The PDK used here is IHP SG13G2 with a modified .lib file: the timing, capacitance and power values were changed, while the .lef, .gds and wire RC files are unchanged. All results below are for the modified .lib, and differ from what the original PDK gives.

[src/rtl/pc_fetch_unit.sv]
// Program counter and fetch sequencer: fetches one instruction over a req/ready handshake,
// holds it for execute, then advances the PC (sequential, Bcond, Jcond or JAL with link).
module pc_fetch_unit #(
   parameter int WIDTH     = 16,
   parameter int DISP_BITS = 8,
   parameter logic [WIDTH-1:0] RESET_PC = '0,
   parameter int CNT_WIDTH = 16
) (
   input  logic                 clk,
   input  logic                 reset,
   output logic                 imem_req,
   output logic [WIDTH-1:0]     imem_addr,
   input  logic                 imem_ready,
   input  logic [WIDTH-1:0]     imem_rdata,
   output logic [WIDTH-1:0]     instr,
   output logic                 instr_valid,
   input  logic                 exec_done,
   input  logic                 br_valid,
   input  logic [1:0]           br_kind,
   input  logic [3:0]           cond,
   input  logic [4:0]           flags,
   input  logic [DISP_BITS-1:0] disp,
   input  logic [WIDTH-1:0]     target,
   output logic [WIDTH-1:0]     pc,
   output logic [WIDTH-1:0]     link,
   output logic                 link_we,
   output logic [CNT_WIDTH-1:0] retire_count,
   output logic                 dbgState
);

   // Handshakes: a fetch completes in any cycle where imem_req && imem_ready; an instruction
   // retires in any cycle where instr_valid && exec_done. Neither side may retract mid-wait.
   typedef enum logic {FETCH = 1'b0, EXEC = 1'b1} stateT;

   localparam logic [1:0] KIND_BCOND = 2'b00;
   localparam logic [1:0] KIND_JCOND = 2'b01;
   localparam logic [1:0] KIND_JAL   = 2'b10;

   stateT                state, stateNext;
   logic [WIDTH-1:0]     pcNext, pcPlusOne, dispExt;
   logic [CNT_WIDTH-1:0] retireCount;
   logic                 instrLoad, retire, takeJal, condOk;

   function automatic logic condTrue(input logic [3:0] c, input logic [4:0] f);
      logic fc, fl, ff, fz, fn;
      logic result;
      {fc, fl, ff, fz, fn} = f;
      case (c)
         4'h0: result = fz;
         4'h1: result = !fz;
         4'h2: result = fc;
         4'h3: result = !fc;
         4'h4: result = fl;
         4'h5: result = !fl;
         4'h6: result = fn;
         4'h7: result = !fn;
         4'h8: result = ff;
         4'h9: result = !ff;
         4'hA: result = !fl && !fz;
         4'hB: result = fl || fz;
         4'hC: result = !fn && !fz;
         4'hD: result = fn || fz;
         4'hE: result = 1'b1;
         default: result = 1'b0;
      endcase
      return result;
   endfunction

   assign pcPlusOne    = pc + {{(WIDTH-1){1'b0}}, 1'b1};
   assign dispExt      = {{(WIDTH-DISP_BITS){disp[DISP_BITS-1]}}, disp};
   assign condOk       = condTrue(cond, flags);
   assign imem_addr    = pc;
   assign retire_count = retireCount;
   assign dbgState     = state;

   always_comb begin
      stateNext   = state;
      pcNext      = pc;
      imem_req    = 1'b0;
      instr_valid = 1'b0;
      instrLoad   = 1'b0;
      retire      = 1'b0;
      takeJal     = 1'b0;
      case (state)
         FETCH: begin
            imem_req = 1'b1;
            if (imem_ready) begin
               instrLoad = 1'b1;
               stateNext = EXEC;
            end
         end
         EXEC: begin
            instr_valid = 1'b1;
            if (exec_done) begin
               retire    = 1'b1;
               stateNext = FETCH;
               pcNext    = pcPlusOne;
               // Reserved kind 11 falls through as a plain sequential advance.
               if (br_valid) begin
                  case (br_kind)
                     KIND_BCOND: if (condOk) pcNext = pc + dispExt;
                     KIND_JCOND: if (condOk) pcNext = target;
                     KIND_JAL: begin
                        pcNext  = target;
                        takeJal = 1'b1;
                     end
                     default: pcNext = pcPlusOne;
                  endcase
               end
            end
         end
         default: stateNext = FETCH;
      endcase
   end

   always_ff @(posedge clk) begin
      if (!reset) begin
         state       <= FETCH;
         pc          <= RESET_PC;
         instr       <= '0;
         retireCount <= '0;
         link        <= '0;
         link_we     <= 1'b0;
      end else begin
         state   <= stateNext;
         pc      <= pcNext;
         link_we <= takeJal;
         if (instrLoad) instr <= imem_rdata;
         if (retire) retireCount <= retireCount + {{(CNT_WIDTH-1){1'b0}}, 1'b1};
         if (takeJal) link <= pcPlusOne;
      end
   end

endmodule

[config.mk]
export PLATFORM = ihp-sg13g2
export DESIGN_NAME = pc_fetch_unit
export DESIGN_NICKNAME = d
export VERILOG_FILES = /design/src/rtl/pc_fetch_unit.sv
export SDC_FILE = /design/constraint.sdc
export NUM_CORES = 1
export LEC_CHECK = 0
export BUFFER_PORTS_ARGS = -buffer_cell sg13g2_buf_4
export CAP_MARGIN = 15
export CORE_UTILIZATION = 45
export DETAILED_ROUTE_END_ITERATION = 10
export LIB_FILES = /design/modified/sg13g2_stdcell_typ_1p20V_25C.lib
export PLACE_DENSITY = 0.7
export SYNTH_ARGS = -nofsm -noshare
export SYNTH_HDL_FRONTEND = slang
export SYNTH_SLANG_ARGS = --single-unit
[constraint.sdc]
create_clock -name clk -period 1.52 [get_ports clk]
set_input_delay 0.152 -clock clk [delete_from_list [all_inputs] [get_ports clk]]
set_output_delay 0.152 -clock clk [all_outputs]
set_load 0.01 [all_outputs]
[ihp-sg13g2_excerpts/config.mk]
# Excerpt of ihp-sg13g2/config.mk
# A value set with ?= is a default, which the design's own settings replace.
export DONT_USE_CELLS += \
sg13g2_lgcp_1 \
sg13g2_sighold \
sg13g2_slgcp_1 \
sg13g2_dfrbp_2
export IO_PLACER_V ?= Metal2
export IO_PLACER_H ?= Metal3
export MIN_ROUTING_LAYER    ?= Metal2
export MAX_ROUTING_LAYER    ?= Metal5
[ihp-sg13g2_excerpts/tech.lef]
# Excerpt of ihp-sg13g2/lef/sg13g2_tech.lef
LAYER Metal1
  TYPE ROUTING ;
  DIRECTION HORIZONTAL ;
  PITCH 0.42 ;
  WIDTH 0.16 ;
END Metal1
LAYER Metal2
  TYPE ROUTING ;
  DIRECTION VERTICAL ;
  PITCH 0.48 ;
  WIDTH 0.20 ;
END Metal2
LAYER Metal3
  TYPE ROUTING ;
  DIRECTION HORIZONTAL ;
  PITCH 0.42 ;
  WIDTH 0.20 ;
END Metal3
LAYER Metal4
  TYPE ROUTING ;
  DIRECTION VERTICAL ;
  PITCH 0.48 ;
  WIDTH 0.20 ;
END Metal4
LAYER Metal5
  TYPE ROUTING ;
  DIRECTION HORIZONTAL ;
  PITCH 0.42 ;
  WIDTH 0.20 ;
END Metal5
# Excerpt of ihp-sg13g2/lef/sg13g2_stdcell.lef
SITE CoreSite
  CLASS CORE ;
  SIZE 0.48 BY 3.78 ;
END CoreSite
[ihp-sg13g2_excerpts/setRC.tcl]
# Excerpt of ihp-sg13g2/setRC.tcl
# Resistance in kohm and capacitance in pF, per um of wire. Final timing uses extracted values instead.
set_layer_rc -layer Metal2 -resistance 2.53519E-03 -capacitance 1.69121E-04
set_layer_rc -layer Metal3 -resistance 1.54329E-03 -capacitance 1.82832E-04
set_layer_rc -layer Metal4 -resistance 6.31424E-04 -capacitance 1.66454E-04
set_layer_rc -layer Metal5 -resistance 6.84051E-04 -capacitance 8.57431E-05
set_wire_rc -signal -resistance 2.07259E-03 -capacitance 1.73072E-04
set_wire_rc -clock -resistance 2.48603E-03 -capacitance 1.44812E-04
[ihp-sg13g2_excerpts/modified/cells.lib]
/* Modified .lib (not the original IHP SG13G2 values) */
/* Excerpt of the modified library that the flow read. It holds, for a selection of cell families,
   the type with the most total area after synthesis of the first run. Some cells of the worst setup
   path after synthesis of the first run are included. Delay tables are given for some arcs of that
   path, cut to the rows and columns near its slews and loads. Where several tables fit an arc's
   edges, the slowest sets its delay; tables that set no delay on this path are left out. The other
   tables are samples, cut to their first index points. Everything else is left out. */
/* /design/modified/sg13g2_stdcell_typ_1p20V_25C.lib (modified) */
library (sg13g2_stdcell_typ_1p20V_25C) {
  delay_model : table_lookup;
  capacitive_load_unit (1,pf);
  leakage_power_unit : "1pW";
  time_unit : "1ns";
  voltage_unit : "1V";
  nom_voltage : 1.2;
  power_lut_template (POWER_7x7ds1) {
    variable_1 : input_transition_time;
    variable_2 : total_output_net_capacitance;
  }
  lu_table_template (TIMING_DELAY_7x7ds1) {
    variable_1 : input_net_transition;
    variable_2 : total_output_net_capacitance;
  }
  power_lut_template (passive_POWER_7x1ds1) {
    variable_1 : input_transition_time;
  }
  cell (sg13g2_a21oi_1) {
    area : 9.072;
    cell_leakage_power : 177.439;
    pin (Y) {
      direction : "output";
      function : "!((A1*A2)+B1)";
      max_capacitance : 0.3;
    }
    pin (A1) {
      direction : "input";
      capacitance : 0.00256183;
    }
    pin (A2) {
      direction : "input";
      capacitance : 0.00259207;
    }
    pin (B1) {
      direction : "input";
      capacitance : 0.00244655;
    }
  }
  cell (sg13g2_a221oi_1) {
    area : 14.5152;
    pin (Y) {
      direction : "output";
      function : "!((A1*A2)+(B1*B2)+C1)";
      max_capacitance : 0.3;
      timing () {
        related_pin : "C1";
        timing_sense : negative_unate;
        timing_type : combinational;
        when : "(!A1 * !A2 * B1 * !B2)";
        cell_fall (TIMING_DELAY_7x7ds1) {
          index_1 ("0.0186, 0.0966");
          index_2 ("0.001, 0.0234");
          values ( \
            "0.0166096, 0.050595", \
            "0.0331625, 0.0813397" \
          );
        }
      }
    }
    pin (A1) {
      direction : "input";
      capacitance : 0.00252157;
    }
    pin (A2) {
      direction : "input";
      capacitance : 0.0025521;
    }
    pin (B1) {
      direction : "input";
      capacitance : 0.00248585;
    }
    pin (B2) {
      direction : "input";
      capacitance : 0.0025675;
    }
    pin (C1) {
      direction : "input";
      capacitance : 0.00242752;
    }
  }
  cell (sg13g2_and2_1) {
    area : 9.072;
    cell_leakage_power : 277.972;
    pin (X) {
      direction : "output";
      function : "(A*B)";
      max_capacitance : 0.3;
    }
    pin (A) {
      direction : "input";
      capacitance : 0.00239001;
    }
    pin (B) {
      direction : "input";
      capacitance : 0.00238395;
    }
  }
  cell (sg13g2_and3_2) {
    area : 12.7008;
    pin (X) {
      direction : "output";
      function : "(A*B*C)";
      max_capacitance : 0.6;
      timing () {
        related_pin : "B";
        timing_sense : positive_unate;
        timing_type : combinational;
        cell_rise (TIMING_DELAY_7x7ds1) {
          index_1 ("0.0186, 0.0966");
          index_2 ("0.001, 0.0468");
          values ( \
            "0.144102, 0.249952", \
            "0.182765, 0.289088" \
          );
        }
      }
    }
    pin (A) {
      direction : "input";
      capacitance : 0.00240119;
    }
    pin (B) {
      direction : "input";
      capacitance : 0.00237252;
    }
    pin (C) {
      direction : "input";
      capacitance : 0.00237617;
    }
  }
  cell (sg13g2_buf_1) {
    area : 7.2576;
    cell_leakage_power : 141.206;
    pin (X) {
      direction : "output";
      function : "A";
      max_capacitance : 0.3;
    }
    pin (A) {
      direction : "input";
      capacitance : 0.00217285;
    }
  }
  cell (sg13g2_buf_4) {
    area : 14.5152;
    pin (X) {
      direction : "output";
      function : "A";
      max_capacitance : 1.2;
      timing () {
        related_pin : "A";
        timing_sense : positive_unate;
        timing_type : combinational;
        cell_rise (TIMING_DELAY_7x7ds1) {
          index_1 ("0.0186, 0.0966");
          index_2 ("0.001, 0.0936, 0.156");
          values ( \
            "0.0623592, 0.128895, 0.167635", \
            "0.0990546, 0.166632, 0.205169" \
          );
        }
      }
    }
    pin (A) {
      direction : "input";
      capacitance : 0.00355406;
    }
  }
  cell (sg13g2_dfrbpq_1) {
    area : 48.9888;
    cell_leakage_power : 1306.92;
    pin (Q) {
      direction : "output";
      function : "IQ";
      max_capacitance : 0.3;
      timing () {
        related_pin : "CLK";
        timing_sense : non_unate;
        timing_type : rising_edge;
        cell_rise (TIMING_DELAY_7x7ds1) {
          index_1 ("0.0186, 0.0966");
          index_2 ("0.0234, 0.039");
          values ( \
            "0.17946, 0.214546", \
            "0.210359, 0.245539" \
          );
        }
      }
    }
    pin (CLK) {
      direction : "input";
      capacitance : 0.0026312;
      internal_power () {
        rise_power (passive_POWER_7x1ds1) {
          index_1 ("0.0186, 0.0966");
          values ( \
            "0.00938978, 0.00906142" \
          );
        }
      }
    }
    pin (D) {
      direction : "input";
      capacitance : 0.00134864;
    }
    pin (RESET_B) {
      direction : "input";
      capacitance : 0.00483233;
    }
    ff (IQ,IQN) {
      clear : "RESET_B'";
      clocked_on : "CLK";
      next_state : "D";
    }
  }
  cell (sg13g2_inv_1) {
    area : 5.4432;
    cell_leakage_power : 86.9444;
    pin (Y) {
      direction : "output";
      function : "!(A)";
      max_capacitance : 0.3;
      timing () {
        related_pin : "A";
        timing_sense : negative_unate;
        timing_type : combinational;
        cell_rise (TIMING_DELAY_7x7ds1) {
          index_1 ("0.0186, 0.0966, 0.174");
          index_2 ("0.001, 0.0234, 0.039");
          values ( \
            "0.0201534, 0.083199, 0.125574", \
            "0.0390367, 0.124831, 0.168895", \
            "0.0484701, 0.157809, 0.207012" \
          );
        }
      }
    }
    pin (A) {
      direction : "input";
      capacitance : 0.00263805;
    }
  }
  cell (sg13g2_mux2_1) {
    area : 18.144;
    cell_leakage_power : 347.338;
    pin (X) {
      direction : "output";
      function : "(!S*A0)+(S*A1)";
      max_capacitance : 0.3;
      timing () {
        related_pin : "A0";
        timing_sense : positive_unate;
        timing_type : combinational;
        cell_rise (TIMING_DELAY_7x7ds1) {
          index_1 ("0.0186, 0.0966, 0.174");
          index_2 ("0.001, 0.0234");
          values ( \
            "0.06221, 0.117818", \
            "0.0901744, 0.146045", \
            "0.109204, 0.165778" \
          );
        }
      }
    }
    pin (A0) {
      direction : "input";
      capacitance : 0.00239127;
    }
    pin (A1) {
      direction : "input";
      capacitance : 0.00248076;
    }
    pin (S) {
      direction : "input";
      capacitance : 0.00434327;
    }
  }
  cell (sg13g2_nand2_1) {
    area : 7.2576;
    cell_leakage_power : 103.182;
    pin (Y) {
      direction : "output";
      function : "!(A*B)";
      max_capacitance : 0.3;
      timing () {
        related_pin : "A";
        timing_sense : negative_unate;
        timing_type : combinational;
        cell_rise (TIMING_DELAY_7x7ds1) {
          index_1 ("0.0186, 0.0966");
          index_2 ("0.001, 0.0234");
          values ( \
            "0.022718, 0.0868603", \
            "0.0437056, 0.129513" \
          );
        }
      }
      internal_power () {
        related_pin : "B";
        rise_power (POWER_7x7ds1) {
          index_1 ("0.0186, 0.0966");
          index_2 ("0.001, 0.0234, 0.039");
          values ( \
            "0.00216751, 0.00233145, 0.00230402", \
            "0.001998, 0.00218019, 0.00218596" \
          );
        }
      }
    }
    pin (A) {
      direction : "input";
      capacitance : 0.00207787;
    }
    pin (B) {
      direction : "input";
      capacitance : 0.00214425;
    }
  }
  cell (sg13g2_nor2_1) {
    area : 7.2576;
    cell_leakage_power : 106.142;
    pin (Y) {
      direction : "output";
      function : "!(A+B)";
      max_capacitance : 0.3;
      internal_power () {
        related_pin : "B";
        rise_power (POWER_7x7ds1) {
          index_1 ("0.0186, 0.0966, 0.174");
          index_2 ("0.001, 0.0234, 0.039");
          values ( \
            "0.00167468, 0.00198792, 0.0019898", \
            "0.00161214, 0.00179802, 0.00182465", \
            "0.00172767, 0.00178143, 0.00179571" \
          );
        }
      }
    }
    pin (A) {
      direction : "input";
      capacitance : 0.0022197;
    }
    pin (B) {
      direction : "input";
      capacitance : 0.00213091;
    }
  }
  cell (sg13g2_nor3_2) {
    area : 16.3296;
    pin (Y) {
      direction : "output";
      function : "!(A+B+C)";
      max_capacitance : 0.6;
      timing () {
        related_pin : "C";
        timing_sense : negative_unate;
        timing_type : combinational;
        cell_rise (TIMING_DELAY_7x7ds1) {
          index_1 ("0.0186, 0.0966");
          index_2 ("0.001, 0.0468");
          values ( \
            "0.0375013, 0.205356", \
            "0.0563172, 0.2291" \
          );
        }
      }
    }
    pin (A) {
      direction : "input";
      capacitance : 0.00420457;
    }
    pin (B) {
      direction : "input";
      capacitance : 0.00419881;
    }
    pin (C) {
      direction : "input";
      capacitance : 0.00406745;
    }
  }
  cell (sg13g2_o21ai_1) {
    area : 9.072;
    cell_leakage_power : 179.829;
    pin (Y) {
      direction : "output";
      function : "!((A1+A2)*B1)";
      max_capacitance : 0.3;
      timing () {
        related_pin : "A2";
        timing_sense : negative_unate;
        timing_type : combinational;
        cell_rise (TIMING_DELAY_7x7ds1) {
          index_1 ("0.0186, 0.0966, 0.174");
          index_2 ("0.001, 0.0234");
          values ( \
            "0.0491264, 0.181746", \
            "0.0738338, 0.211673", \
            "0.0911753, 0.240908" \
          );
        }
      }
    }
    pin (A1) {
      direction : "input";
      capacitance : 0.00320297;
    }
    pin (A2) {
      direction : "input";
      capacitance : 0.00317357;
    }
    pin (B1) {
      direction : "input";
      capacitance : 0.00304915;
    }
  }
  cell (sg13g2_or2_1) {
    area : 9.072;
    cell_leakage_power : 211.407;
    pin (X) {
      direction : "output";
      function : "(A+B)";
      max_capacitance : 0.3;
      timing () {
        related_pin : "A";
        timing_sense : positive_unate;
        timing_type : combinational;
        cell_rise (TIMING_DELAY_7x7ds1) {
          index_1 ("0.0186, 0.0966");
          index_2 ("0.001, 0.0234, 0.039");
          values ( \
            "0.0552394, 0.119894, 0.162459", \
            "0.0916598, 0.156827, 0.199444" \
          );
        }
      }
    }
    pin (A) {
      direction : "input";
      capacitance : 0.0021725;
    }
    pin (B) {
      direction : "input";
      capacitance : 0.00202147;
    }
  }
  cell (sg13g2_tiehi) {
    area : 7.2576;
    cell_leakage_power : 121.939;
    pin (L_HI) {
      direction : "output";
      function : "1";
    }
  }
  cell (sg13g2_xnor2_1) {
    area : 14.5152;
    cell_leakage_power : 278.517;
    pin (Y) {
      direction : "output";
      function : "!(A^B)";
      max_capacitance : 0.3;
    }
    pin (A) {
      direction : "input";
      capacitance : 0.00489096;
    }
    pin (B) {
      direction : "input";
      capacitance : 0.00442683;
    }
  }
  cell (sg13g2_xor2_1) {
    area : 14.5152;
    pin (X) {
      direction : "output";
      function : "(A^B)";
      max_capacitance : 0.3;
      timing () {
        related_pin : "B";
        timing_sense : positive_unate;
        timing_type : combinational;
        when : "!A";
        cell_rise (TIMING_DELAY_7x7ds1) {
          index_1 ("0.0186, 0.0966, 0.174");
          index_2 ("0.001, 0.0234, 0.039");
          values ( \
            "0.0718644, 0.195213, 0.280528", \
            "0.101929, 0.227363, 0.313401", \
            "0.122369, 0.247876, 0.333903" \
          );
        }
      }
    }
    pin (A) {
      direction : "input";
      capacitance : 0.00499838;
    }
    pin (B) {
      direction : "input";
      capacitance : 0.00446798;
    }
  }
}
(results with the modified .lib)
# After elaboration in Yosys (flattened, before gate mapping)
# Cells that the tools add are included.
[totals]
ff_bits = 66
output_inout_bits = 84
[classes]
add_sub_neg = 3
eq_ne = 16
muxes = 17
bitwise = 1
n_reduce_logical = 12
[op_table]
columns = ["op", "count"]
rows = [
  ["$mux 16", 3],
  ["$pmux 16 s3", 1],
  ["$add 16x1->16 const B", 2],
  ["$eq 4x4->1 const B", 7],
  ["$add 16x16->16", 1],
  ["$eq 4x3->1 const B", 4],
  ["$pmux 1 s15", 1],
  ["$mux 1", 11],
  ["$eq 4x2->1 const B", 2],
  ["$logic_not 1->1", 5],
  ["$eq 4x1->1 const B", 1],
  ["$logic_not 4->1", 1],
  ["$eq 2x1->1 const B", 1],
  ["$eq 2x2->1 const B", 1],
  ["$logic_and 1x1->1", 2],
  ["$logic_not 2->1", 1],
  ["$logic_or 1x1->1", 2],
  ["$pmux 1 s2", 1],
  ["$reduce_and 2->1", 1],
  ["$not 1->1", 1],
]

# Depth between registers and ports, before layout
# Gate-level depths: netlist of the first run.
[logic_depth]
ltp_word = 6
ltp_mapped = 11
depth_no_buf = 8

# Worst setup path after synthesis of the first run
# OpenSTA, ideal clock, no wires.
[synth_timing]
path_type = "flip-flop to flip-flop"
start = "register pc[2] (netlist: imem_addr[2])"
end = "register pc[10] (netlist: imem_addr[10])"
setup_ps = 101
arrival_ps = 1274
setup_slack_ps = 145
stages_incl_launch_ff = 12
n_path_buf = 3
synth_period_minus_slack_ps = 1375
cell_sequence = "dfrbpq_1 -> buf_16 -> and4_1 -> buf_4 -> and4_1 -> buf_8 -> and3_2 -> xor2_1 -> nor2_1 -> nor3_2 -> a221oi_1 -> o21ai_1"
[synth_via]
elab_chain_len = 4
[synth_lines]
columns = ["item", "line", "source"]
rows = [
  ["start: declaration", "24", "output logic [WIDTH-1:0] pc,"],
  ["start signal: assignment", "126", "pc <= pcNext;"],
  ["$add 16x1->16 / $add 16x16->16 (equally long branches)", "69, 101", ""],
  ["$mux 16, on equally long branches", "102, 101", ""],
  ["$pmux 16 s3", "100", "case (br_kind)"],
  ["$mux 16 (*)", "99", "if (br_valid) begin"],
]
# Every way passes the cells marked *; elsewhere a longest branch is shown, timed or not.
# A chain may end at the register's enable or synchronous reset.

# Final worst setup path of the first run
[layout_timing]
start = "register pc[2] (netlist: imem_addr[2])"
end = "register pc[8] (netlist: imem_addr[8])"
# The elaborated chain is that of the path after synthesis.

# Cells and area after synthesis of the first run, for the excerpt's cell types
[synth_cells_by_type]
columns = ["lib_cell", "count", "area_um2"]
rows = [
  ["dfrbpq_1", 66, 3233.3],
  ["nand2_1", 65, 471.7],
  ["nor2_1", 62, 450.0],
  ["o21ai_1", 49, 444.5],
  ["a21oi_1", 48, 435.5],
  ["buf_1", 57, 413.7],
  ["xnor2_1", 27, 391.9],
  ["xor2_1", 20, 290.3],
  ["a221oi_1", 19, 275.8],
  ["and2_1", 16, 145.2],
  ["mux2_1", 8, 145.2],
  ["inv_1", 21, 114.3],
  ["or2_1", 8, 72.6],
  ["buf_4", 3, 43.5],
  ["nor3_2", 1, 16.3],
  ["and3_2", 1, 12.7],
  ["tiehi", 1, 7.3],
  ["other types (20)", 140, 1518.3],
  ["total", 612, 8481.9],
]

# Worst setup path after synthesis of the first run, arc by arc
# OpenSTA, ideal clock, no wires.
[synth_path_start]
path_type = "flip-flop to flip-flop"
launch_clk_at_ns = 0.0000
[synth_path_arcs]
columns = ["lib_cell", "arc", "edge_in_out", "in_slew_ns", "load_pF", "cell_delay_ns", "out_arrival_ns"]
rows = [
  ["dfrbpq_1", "CLK to Q", "rise to rise", 0.0000, 0.0288, 0.1843, 0.1843],
  ["buf_16", "A to X", "rise to rise", 0.1012, 0.0265, 0.0882, 0.2725],
  ["and4_1", "C to X", "rise to rise", 0.0215, 0.0037, 0.1747, 0.4472],
  ["buf_4", "A to X", "rise to rise", 0.0496, 0.0173, 0.0887, 0.5359],
  ["and4_1", "D to X", "rise to rise", 0.0315, 0.0106, 0.2140, 0.7498],
  ["buf_8", "A to X", "rise to rise", 0.0811, 0.0264, 0.0847, 0.8345],
  ["and3_2", "B to X", "rise to rise", 0.0259, 0.0105, 0.1697, 1.0042],
  ["xor2_1", "B to X", "rise to rise", 0.0575, 0.0043, 0.1051, 1.1094],
  ["nor2_1", "B to Y", "rise to fall", 0.0622, 0.0039, 0.0344, 1.1438],
  ["nor3_2", "C to Y", "fall to rise", 0.0251, 0.0025, 0.0446, 1.1883],
  ["a221oi_1", "C1 to Y", "rise to fall", 0.0452, 0.0030, 0.0257, 1.2140],
  ["o21ai_1", "A2 to Y", "fall to rise", 0.0466, 0.0013, 0.0600, 1.2740],
]
[synth_path_end]
arrival_ns = 1.2740
t_required_ns = 1.4194
setup_slack_ns = 0.1454

(results with the modified .lib)
==> results.txt, run 1 <==
Entering global routing, the biggest net connects 17 pins. The die outline width came out at 172 um. The non-filler instance count after layout is 864. The instance count after placement with tap cells included is 815. The total number of vias came out at 5028. The share of post-route cells with drive strength above 1 is 0.198. The longest individual stage delay on the worst path came out at 230 ps. The top achievable clock speed came out at 0.714 GHz. The longest clock path from root to sink contains 2 buffers. The ratio of final minimum period to clock period came out at 0.921.

The area fraction in compound gates after synthesis is 0.164. The area of the core came out at 18100 sq um. The I/O pin total came out at 140. The first-pass iteration count of the detailed router came out at 5. For this run, design rule violations remaining after detail routing come to 0.

The average cell area after synthesis came out at 13.9 sq um. The sequential share of the synthesized area came out at 0.381. The net switching power is 903 uW. The filler cells instantiated in the layout total 954. The post-CTS resize count is 0. The first routing iteration left 348 violations. The count of distinct cell types in the synthesized netlist came out at 37.

The count of port buffers added during placement is 139. The slowest stage of the critical path is the and4_1 cell. The largest fanout on the critical path is 7. Walking the worst path, the cells encountered are and4_1, and4_1, buf_8, nand2_1, xnor2_1, a221oi_1, and3_1, a21o_1, nand2_1.

The origin of the worst setup path is imem_addr[2]. The shortest clock period the worst path allows after layout came out at 1400 ps. The max-fanout violation count is 1. The CTS tree is done. Of the total power, registers draw 0.514. In this run the critical register-to-register path is launched from imem_addr[2]. The wire length reported by the detailed router is 21.7 mm. The peak supply drop came out at 8.23 mV. Across the placement rows, the number of tap cells is 0.

Summed over all nets, the half-perimeter wirelength after detailed placement is 17.5 mm. The measured slew at the worst slew-check pin came out at 376 ps. The repair_antennas step left the layout with diodes totalling 0. For this run, the post-layout net count is 908. The per-cell routed wire length is 25.1 um.

The power density over cell area is 348 nW/um^2. The worst-skew pair later-pin latency is 280 ps. The number of synthesized register bits came out at 66. The share of synthesized cell area in and, or, nand and nor gates came out at 0.271. The worst max-slew margin expressed relative to the limit is 0.850.

The share of total power dissipated in combinational logic is 0.158. The initial antenna violation count is 0. In this run the worst hold path is classified as in -> reg. The worst-case clock skew is 5.39 ps. The run finished, with violations left. The number of cell rows came out at 35. The all-layer global routing usage is 0.0959. In this run the most critical hold path is launched from reset. The post-synthesis xor/xnor area fraction came out at 0.0804. The setup path with the least slack is of type reg -> reg.

The number of global-route vias before repair is 4965. The startpoint type of the worst setup path is a flip-flop. For the final routed database, the setup TNS stands at 0 ps.

The number of buffers created by CTS came out at 17. CTS placed an instance of buf_4 at the clock tree root. Cell internal power was estimated by the tool at 3.15 mW. In this run the number of H-tree levels came out at 4. The weighted congestion reported at the end of routability-driven placement is 0.534. The number of clock sinks came out at 66. The synthesized netlist occupies a cell area of 8480 sq um. The number of maximum-capacitance violations came out at 0.

After synthesis, the share of cell area in mux cells is 0.0171. After synthesis, the largest family of logic cells by area is simple AND/OR/NAND/NOR gates. The switching share of total power came out at 0.223.

From synthesis to final layout, the design area changed by 37.2%. The synthesis warning total is 1. The arrival time of the worst setup path came out at 1580 ps.

The total count of max-transition violations in the final report is 0. The kind of end point of the critical path is a flip-flop. The number of hold-slack violations in the final timing report came out at 0. For this design the static power due to leakage is 924 nW. The first global-routing pass estimated 32.4 mm of wire. The number of nets still failing antenna checks after routing came out at 0. For the worst setup path, the data required time is 1700 ps.

Setup violations remaining at the end of the flow were counted as 0. The total die area came out at 29700 sq um. After technology mapping, the gate count stands at 612. The remaining global-route overflow came out at 0. Setup repair after global routing left no endpoint under its margin. The detail-routed via count per cell is 5.82. The starting utilization of the core area came out at 0.469.

The die is 172 um tall. The checks that failed: fanout limit. The power share of the clock group came out at 0.329. Clock-pin slew was measured on the worst setup and hold paths at 30 ps.
==> flip-flops by register name (all words and copies together), names as in the netlist <==
signal	flops
link	16
retire_count	16
imem_addr	16
dbgState	1
link_we	1
instr	16
==> cells in the mapped netlist (all sizes together) <==
cell,number,area share
a21o,10,0.015
a21oi,48,0.051
a221oi,19,0.033
a22oi,10,0.013
and2,17,0.018
and3,3,0.0045
and4,4,0.0071
buf,68,0.072
dfrbpq,66,0.38
inv,21,0.013
mux2,8,0.017
nand2,65,0.056
nand2b,29,0.031
nand3,24,0.026
nand3b,2,0.0030
nand4,10,0.013
nor2,63,0.054
nor2b,12,0.013
nor3,16,0.018
nor4,8,0.013
o21ai,49,0.052
or2,8,0.0086
or3,2,0.0030
or4,2,0.0034
tiehi,1,0.00086
xnor2,27,0.046
xor2,20,0.034
==> kinds of logic (layout without fill, tap and decap cells) <==
family	Yosys count	in the layout
xor gates and xnor gates	47	47
AOI/OAI and AO/OA	136	136
and+or+nand+nor	265	265
other	1	66
muxes	8	8
DFF	66	66
buffers and inverters	89	276
==> worst max-delay path: cells and delay by family (launching register included) <==
family                    cells  cell delay (ps)
buffers and inverters         1               90
AOI/OAI and AO/OA             2              160
DFF                           1              170
and+or+nand+nor               5              740
xor gates and xnor gates      1              160
==> placed cells by master (no fill, tap or decap) <==
master and instances:
and2_1 16, tiehi 66, nor2_1 62, or4_1 2
nor2b_1 12, a21o_1 10, buf_4 140, buf_8 18
nor4_2 2, a22oi_1 10, nand3b_1 2, or2_1 8
nand4_1 10, a221oi_1 19, xnor2_1 27, dlygate4sd3_1 16
buf_1 61, nor3_2 1, and3_1 2, and4_1 3
nor4_1 6, o21ai_1 49, mux2_1 8, nand2_1 65
inv_1 35, a21oi_1 48, and4_2 1, and3_2 1
nand3_1 24, nor3_1 15, dfrbpq_1 66, nand2b_1 29
nor2_2 1, buf_2 6, or3_1 2, and2_2 1
xor2_1 20
==> path summary, 6_finish.rpt <==
path | end | slack (ps) | cells past startpoint
worst max-delay path | imem_addr[8] | 120 | 9
worst min-delay path | link[15] | 50 | 2
worst max register to register | imem_addr[8] | 120 | 9
worst min register to register | instr[0] | 240 | 2
==> power groups by stage <==
stage	Sequential, mW	Clock (mW)	Combinational, mW
2_1_floorplan	2.10	0	0.324
3_3_place_gp	2.10	0	0.592
3_5_place_dp	2.10	0	0.604
4_1_cts	2.08	1.36	0.616
5_1_grt	2.09	1.43	0.699
6_report	2.08	1.33	0.639
==> timing repair <==
action / CTS / global route
hold endpoints to repair: 6 / 10
setup buffers: 0 / 2
hold buffers: 6 / 10
setup endpoints to repair: 0 / 1
==> layout make-up <==
| class | instances | area, sq um | share of cell area |
|---|---|---|---|
| Sequential cell | 66 | 3230 | 0.278 |
| Clock buffer | 17 | 392 | 0.0337 |
| Clock inverter | 14 | 76.2 | 0.00655 |
| Tie cell | 66 | 479 | 0.0412 |
| Timing Repair Buffer | 224 | 2820 | 0.243 |
| Inverter | 21 | 114 | 0.00982 |
| Multi-Input combinational cell | 456 | 4520 | 0.388 |
==> metrics by stage <==
step	setup slack (ps)	utilization	hold slack [ps]	area [sq um]	total power, mW
after floorplan	145	-	231	8950	2.43
after global placement	145	0.602	230	10900	2.69
after detailed placement	107	0.602	232	10900	2.70
after CTS	103	0.633	0.654	11500	4.05
after global routing	17.6	0.643	25.6	11600	4.22
final	120	0.643	49.3	11600	4.05
==> routing by layer <==
layer	track usage	vias to the layer above	wire length [um]
Metal1	-	2546	-
Metal2	0.236	2289	11200
Metal3	0.155	186	9520
Metal4	0.000307	7	940
Metal5	0	-	39
Note: power is estimated with default switching activity, not from simulation.
==> run 2: changes to the inputs <==
Clock period 1.52 ns to 1.6 ns, I/O delays scaled along.
(results with the modified .lib)
==> run 2 against run 1 <==
Net effect: the flow still finishes with violations (fanout limit); critical path depth shrank 2; clock power decreased by 6%; utilization is 1.3 points lower; cell count fell by 1.6%; die area is the same; worst hold slack worse by 28 ps; routed wire length is 1.5% lower; critical path type unchanged; largest cell class unchanged.
==> results.txt, run 2 (synthesis gave the netlist of run 1 again) <==
The flow ran to the end, but the final reports show violations. The checks that failed: fanout limit. From left edge to right edge, the die measures 172 um. The count of nets left with antenna violations once routing finished came out at 0. The final total power is 3.81 mW.

The sum of negative setup slack is 0 ps. The storage element area came out at 3230 sq um. The total count of max-transition violations in the final report came out at 0.

The worst-case clock skew came out at 5.02 ps. The well-tap cell count is 0. In this design, the critical path's most frequently occurring cell is nand4_1. Entering global routing, the biggest net connects 17 pins. The initial detailed-routing violation count came out at 298. The number of nets in the final layout came out at 894. In this run the worst hold path is classified as in -> reg. The critical path goes through and4_2, nand4_1, nor4_2, nand4_1, or2_1, xor2_1, nor2_1. The max-fanout violation count came out at 1. The wire length reported by the detailed router is 21.4 mm.

Static timing analysis puts the maximum clock frequency at 0.693 GHz. In this run the critical register-to-register path is captured at retire_count[15]. The longest individual stage delay on the worst path came out at 270 ps. The number of global-route vias before repair came out at 4989. The worst max-slew margin expressed relative to the limit is 0.873. In this run the critical register-to-register path is launched from dbgState. The hold path endpoint is instr[6]. The first global-routing pass estimated 32.6 mm of wire. For the pin with the worst max-slew slack, the measured transition is 318 ps. Excluding fillers, the count of instances in the completed layout stands at 850.

After clock tree synthesis, the clock-pin slew on the worst setup and hold paths is 30 ps. Of the cells placed in the final design, the portion with a size suffix greater than 1 is 0.194. The initial antenna violation count is 0. Setup repair after global routing left no endpoint under its margin.

The number of maximum-capacitance violations is 0. The per-cell routed wire length is 25.1 um. The area occupied by multi-input gates is 4520 sq um.

For the worst-skew pair, the clock arrives at the later sink with an insertion delay of 280 ps. Subtracting the final worst setup slack from the clock period gives 1440 ps. The count of inserted antenna diode cells is 0. The HPWL reported at the end of detailed placement came out at 17.4 mm.

The height of the chip came out at 172 um. The top cell types in the final layout, fill and taps aside, are 140 x buf_4, 66 x dfrbpq_1, 66 x tiehi, 65 x nand2_1, 63 x buf_1. TritonCTS built the clock tree.

At the worst endpoint, the arrival time is 1630 ps. The worst setup path is launched from a flip-flop. The kind of end point of the critical path is a flip-flop. The number of cell rows is 35. Data on the critical path is required at its endpoint by 1780 ps. After detailed placement, the design holds a cell count of 813. The total die area came out at 29700 sq um. The total of endpoints with negative setup slack in the final report is 0.

The area of the core came out at 18100 sq um. The synthesis-to-finish area growth is 34.4%. The maximum clock path buffer count is 2. The clock tree root buffer cell is buf_4. For this design, the sink count on the clock tree is 66.

The starting utilization of the core area is 0.469. For the worst flop-to-flop path, the logic depth is 7. The length of routed Metal4 wiring is 751 um. The weighted congestion reported at the end of routability-driven placement is 0.502.

The detail-routed via count per cell came out at 5.67. The H-tree was split into 4 levels. On the critical path, the stage with the largest delay is an instance of and4_2. Detailed routing placed a total of 9.41 mm of wire on Metal3.

The category of the most critical setup path is reg -> reg. The all-layer global routing usage came out at 0.0969. The number of cells on the worst hold path came out at 3.

Summing over every cut layer, the via total after detailed routing is 4821. The count of port buffers added during placement is 139. The I/O pin total is 140. The number of hold-slack violations in the final timing report is 0. The detailed router put a total of 11.2 mm of wire on Metal2. The static leakage is 931 nW. In this run the register-to-register setup slack is 160 ps. For this design the ratio of total power to cell area is 334 nW/um^2. The fill cell instance count of the final layout came out at 1010. The commonest non-fill, non-tap cell in the layout is buf_4. The hold path startpoint is imem_rdata[6]. The first-pass iteration count of the detailed router is 4.

Clock tree synthesis inserted a total of 17 buffers. IR analysis of the VDD net gives a maximum drop of 5.38 mV. The post-CTS resize count came out at 0. In this run the worst path has a maximum fanout of 7.

The remaining global-route overflow is 0. For this run, design rule violations remaining after detail routing come to 0. The ratio of final minimum period to clock period came out at 0.902.
==> run 2: cell count changes in the layout (fill, tap and decap cells not counted), sizes merged <==
cell,before,now
dlygate4sd3,16,6
buf,225,221
==> run 2: worst max path at each step <==
| stage | end | cells after the start | startpoint | slack, ps |
|---|---|---|---|---|
| 3_3_place_gp | imem_addr[13] | 10 | cond[2] | 170 |
| 4_1_cts | retire_count[15] | 7 | dbgState | 150 |
| 3_5_place_dp | imem_addr[13] | 10 | cond[2] | 120 |
| 6_report | retire_count[15] | 7 | dbgState | 160 |
| 5_1_grt | retire_count[15] | 7 | dbgState | 20 |
| 2_1_floorplan | imem_addr[10] | 11 | imem_addr[2] | 230 |
==> run 2: layout make-up <==
cell class / instances / share of cell area
multi-input cells: 456 / 0.396
flip-flops and latches: 66 / 0.284
repair buffers: 210 / 0.227
tie cells: 66 / 0.0420
clock buffers: 17 / 0.0344
inverters: 21 / 0.0100
clock inverters: 14 / 0.00668
==> run 2: power by group <==
group / switching [mW] / internal [mW]
clock: 0.507 / 0.743
sequential: 0.0237 / 1.95
combinational: 0.308 / 0.276
==> run 2: critical path: cells and delay by family (launching register included) <==
family / cells / cell delay [ps]
XOR/XNOR: 1 / 90
flip-flops: 1 / 200
AND/OR/NAND/NOR: 6 / 1060
==> run 2: stage by stage <==
step	area, sq um	hold WS (ps)	util	setup slack [ps]
after floorplan	8950	239	-	225
after global placement	10800	230	0.599	166
after detailed placement	10800	232	0.599	122
after CTS	11300	5.13	0.625	148
after global routing	11400	0.773	0.630	22.7
final	11400	21.7	0.630	156
==> run 2: layer usage <==
| metal | share of wire | GRT usage |
|---|---|---|
| Metal5 | 0 | 0 |
| Metal4 | 0.035 | 0.00307 |
| Metal3 | 0.44 | 0.156 |
| Metal2 | 0.52 | 0.238 |
==> run 2: what timing repair did <==
item	CTS	global route
hold buffers	0	6
setup buffers	0	0
endpoints found under the hold margin	0	6
==> run 3: changes to the inputs <==
Settings changed: GPL_TIMING_DRIVEN from default to 0.
(results with the modified .lib)
==> run 3 against run 2 <==
Net effect: the run still ends with fanout limit unresolved; cell count up 6.6%; clock skew down 1.0 ps; utilization up 3.3 points; combinational power up 9.2%; critical endpoint is now imem_addr[9]; largest cell class unchanged; largest power group unchanged.
==> results.txt, run 3 (synthesis gave the netlist of run 1 again) <==
The worst hold path terminates at instr[11]. The commonest non-fill, non-tap cell in the layout is buf_4. The measured slew at the worst slew-check pin is 274 ps. The placed cell area is 11200 sq um. The number of global-route vias before repair is 5140. The top achievable clock speed came out at 0.665 GHz. The library cells used most frequently in the layout, excluding fill and tap cells, are 139 x buf_4, 104 x buf_1, 66 x tiehi, 65 x nand2_1, 63 x dfrbpq_1.

The first-pass iteration count of the detailed router is 4. The area of the core is 18100 sq um. The worst reg-to-reg path cell count is 11. The startpoint identified for the worst register-to-register timing path is imem_addr[0]. The global-route wire length before repair came out at 34.5 mm. The HPWL reported at the end of detailed placement came out at 18.6 mm. The initial antenna violation count is 0.

The worst-case clock skew is 4.02 ps. The clock-pin slew reported for the worst setup and hold paths after clock tree synthesis came out at 30 ps. The I/O pin total came out at 140. The kind of end point of the critical path is a flip-flop. The non-filler instance count after layout is 906. The number of nets still failing antenna checks after routing came out at 0. The number of clock sinks came out at 66. The die covers 29700 sq um. The tool flagged a number of max-cap violations equal to 0.

The critical path starts at imem_addr[0]. The share of post-route cells with drive strength above 1 came out at 0.200. The worst max-slew margin expressed relative to the limit is 0.891. The ratio of final minimum period to clock period came out at 0.940. The weighted congestion reported at the end of routability-driven placement came out at 0.497. The startpoint type of the worst setup path is a flip-flop.

The starting utilization of the core area came out at 0.469. In this run, the number of DRC markers left after iteration 0 of detailed routing was 308. TritonCTS built the clock tree. The number of hold-slack violations in the final timing report came to 0. Setup slack closes at 95.6 ps. The cell sitting at the root of the clock tree is a buf_4. The die outline width came out at 172 um.

Setup violations remaining at the end of the flow were counted as 0. Once placement completed, the tool counted placed cells totaling 846. The wire length reported by the detailed router is 22.7 mm.

The count of port buffers added during placement came out at 136. Row generation in the floorplan step produced 35 rows. The H-tree depth is 4. The detail-routed via count per cell is 5.57. Relative to the synthesized area, the layout overhead comes to 41.5%. The well-tap cell count came out at 0. The peak supply drop came out at 9.63 mV.

The fill cell instance count of the final layout came out at 962. The per-cell routed wire length came out at 25.1 um. The finished cells cover 12000 sq um. The total number of vias came out at 5048. The total count of max-transition violations in the final report came out at 0. The count of inserted antenna diode cells came out at 0. After detailed routing, the number of remaining DRC violations is 0. The worst hold path begins at imem_rdata[11]. The run finished, with violations left. Clock tree synthesis inserted a total of 17 buffers. The worst-skew pair later-pin latency is 280 ps. The clock passes through at most 2 buffers.

The shortest clock period the worst path allows after layout came out at 1500 ps. The remaining global-route overflow is 0. Dividing total power by cell area gives a power density of 323 nW/um^2. The max-fanout violation count is 1. The path class of the tightest hold or removal check is in -> reg.

The all-layer global routing usage is 0.103. The static leakage is 872 nW. In this run the worst path has a maximum fanout of 8.

The worst register-to-register path ends at imem_addr[9]. Data on the critical path arrives at its endpoint at 1690 ps. The worst setup timing slack at the placement stage is -338 ps.

The height of the chip is 172 um. Counting instances, the worst hold path has a depth of 3. After the last flow step, the layout net total stands at 950. The worst path required time came out at 1780 ps. The largest net degree at the start of global routing is 17. The flop-to-flop setup slack is 100 ps. The category of the most critical setup path is reg -> reg. The checks that failed: fanout limit.
-- run 3: changes by cell type in the layout (fill, tap and decap cells not counted), sizes merged --
cell         delta
dlygate4sd3     +6
buf            +50
-- run 3: repair_timing --
action	in CTS	in global routing
setup buffers	8	12
hold buffers	4	8
hold endpoints to repair	4	8
gates cloned	0	0
endpoints found under the setup margin	15	12
resized for setup	11	8
pin swaps	7	7
-- run 3: critical path, stage by stage (launching register included) --
cell and delay, ps:
dfrbpq_2 180, buf_16 70, and4_1 190, buf_8 80
and4_2 220, buf_8 90, and2_2 120, xnor2_1 140
nor3_2 60, a21o_1 70, a221oi_1 130, nor4_2 60
-- run 3: metrics by stage --
step	utilization	setup TNS [ps]	hold slack, ps	total power, mW
after floorplan	-	0	239	2.30
after global placement	0.604	-41.3	229	2.56
after detailed placement	0.617	-3380	231	2.59
after CTS	0.651	0	0.385	3.89
after global routing	0.663	-8.37	1.69	4.05
final	0.663	0	14.6	3.88
-- run 3: where the power goes --
part	internal [mW]	total, mW	switching [mW]
clock network	0.743	1.26	0.518
logic	0.309	0.638	0.329
registers	1.95	1.98	0.0257
-- run 3: worst max path at each step --
stage,endpoint,slack (ps)
after detailed placement,imem_addr[10],-340
after floorplan,imem_addr[10],230
after global placement,imem_addr[10],-20
after global routing,imem_addr[9],-8
final,imem_addr[9],100
after CTS,imem_addr[9],10
-- run 3: routing by layer --
| metal | wire length, um | GRT usage | vias to the layer above |
|---|---|---|---|
| Metal1 | - | - | 2630 |
| Metal2 | 11900 | 0.255 | 2272 |
| Metal3 | 10100 | 0.166 | 146 |
| Metal4 | 790 | 0.000920 | 0 |
| Metal5 | 0 | 0 | - |
-- run 3: area by class of cell --
cell class / instances / area (sq um) / area share
clock buffer: 17 / 392 / 0.0327
buffer: 65 / 526 / 0.0438
inverter: 21 / 114 / 0.00952
tie: 66 / 479 / 0.0399
multi-input combinational: 456 / 4550 / 0.379
timing repair buffer: 201 / 2630 / 0.219
sequential: 66 / 3240 / 0.270
clock inverter: 14 / 76.2 / 0.00635
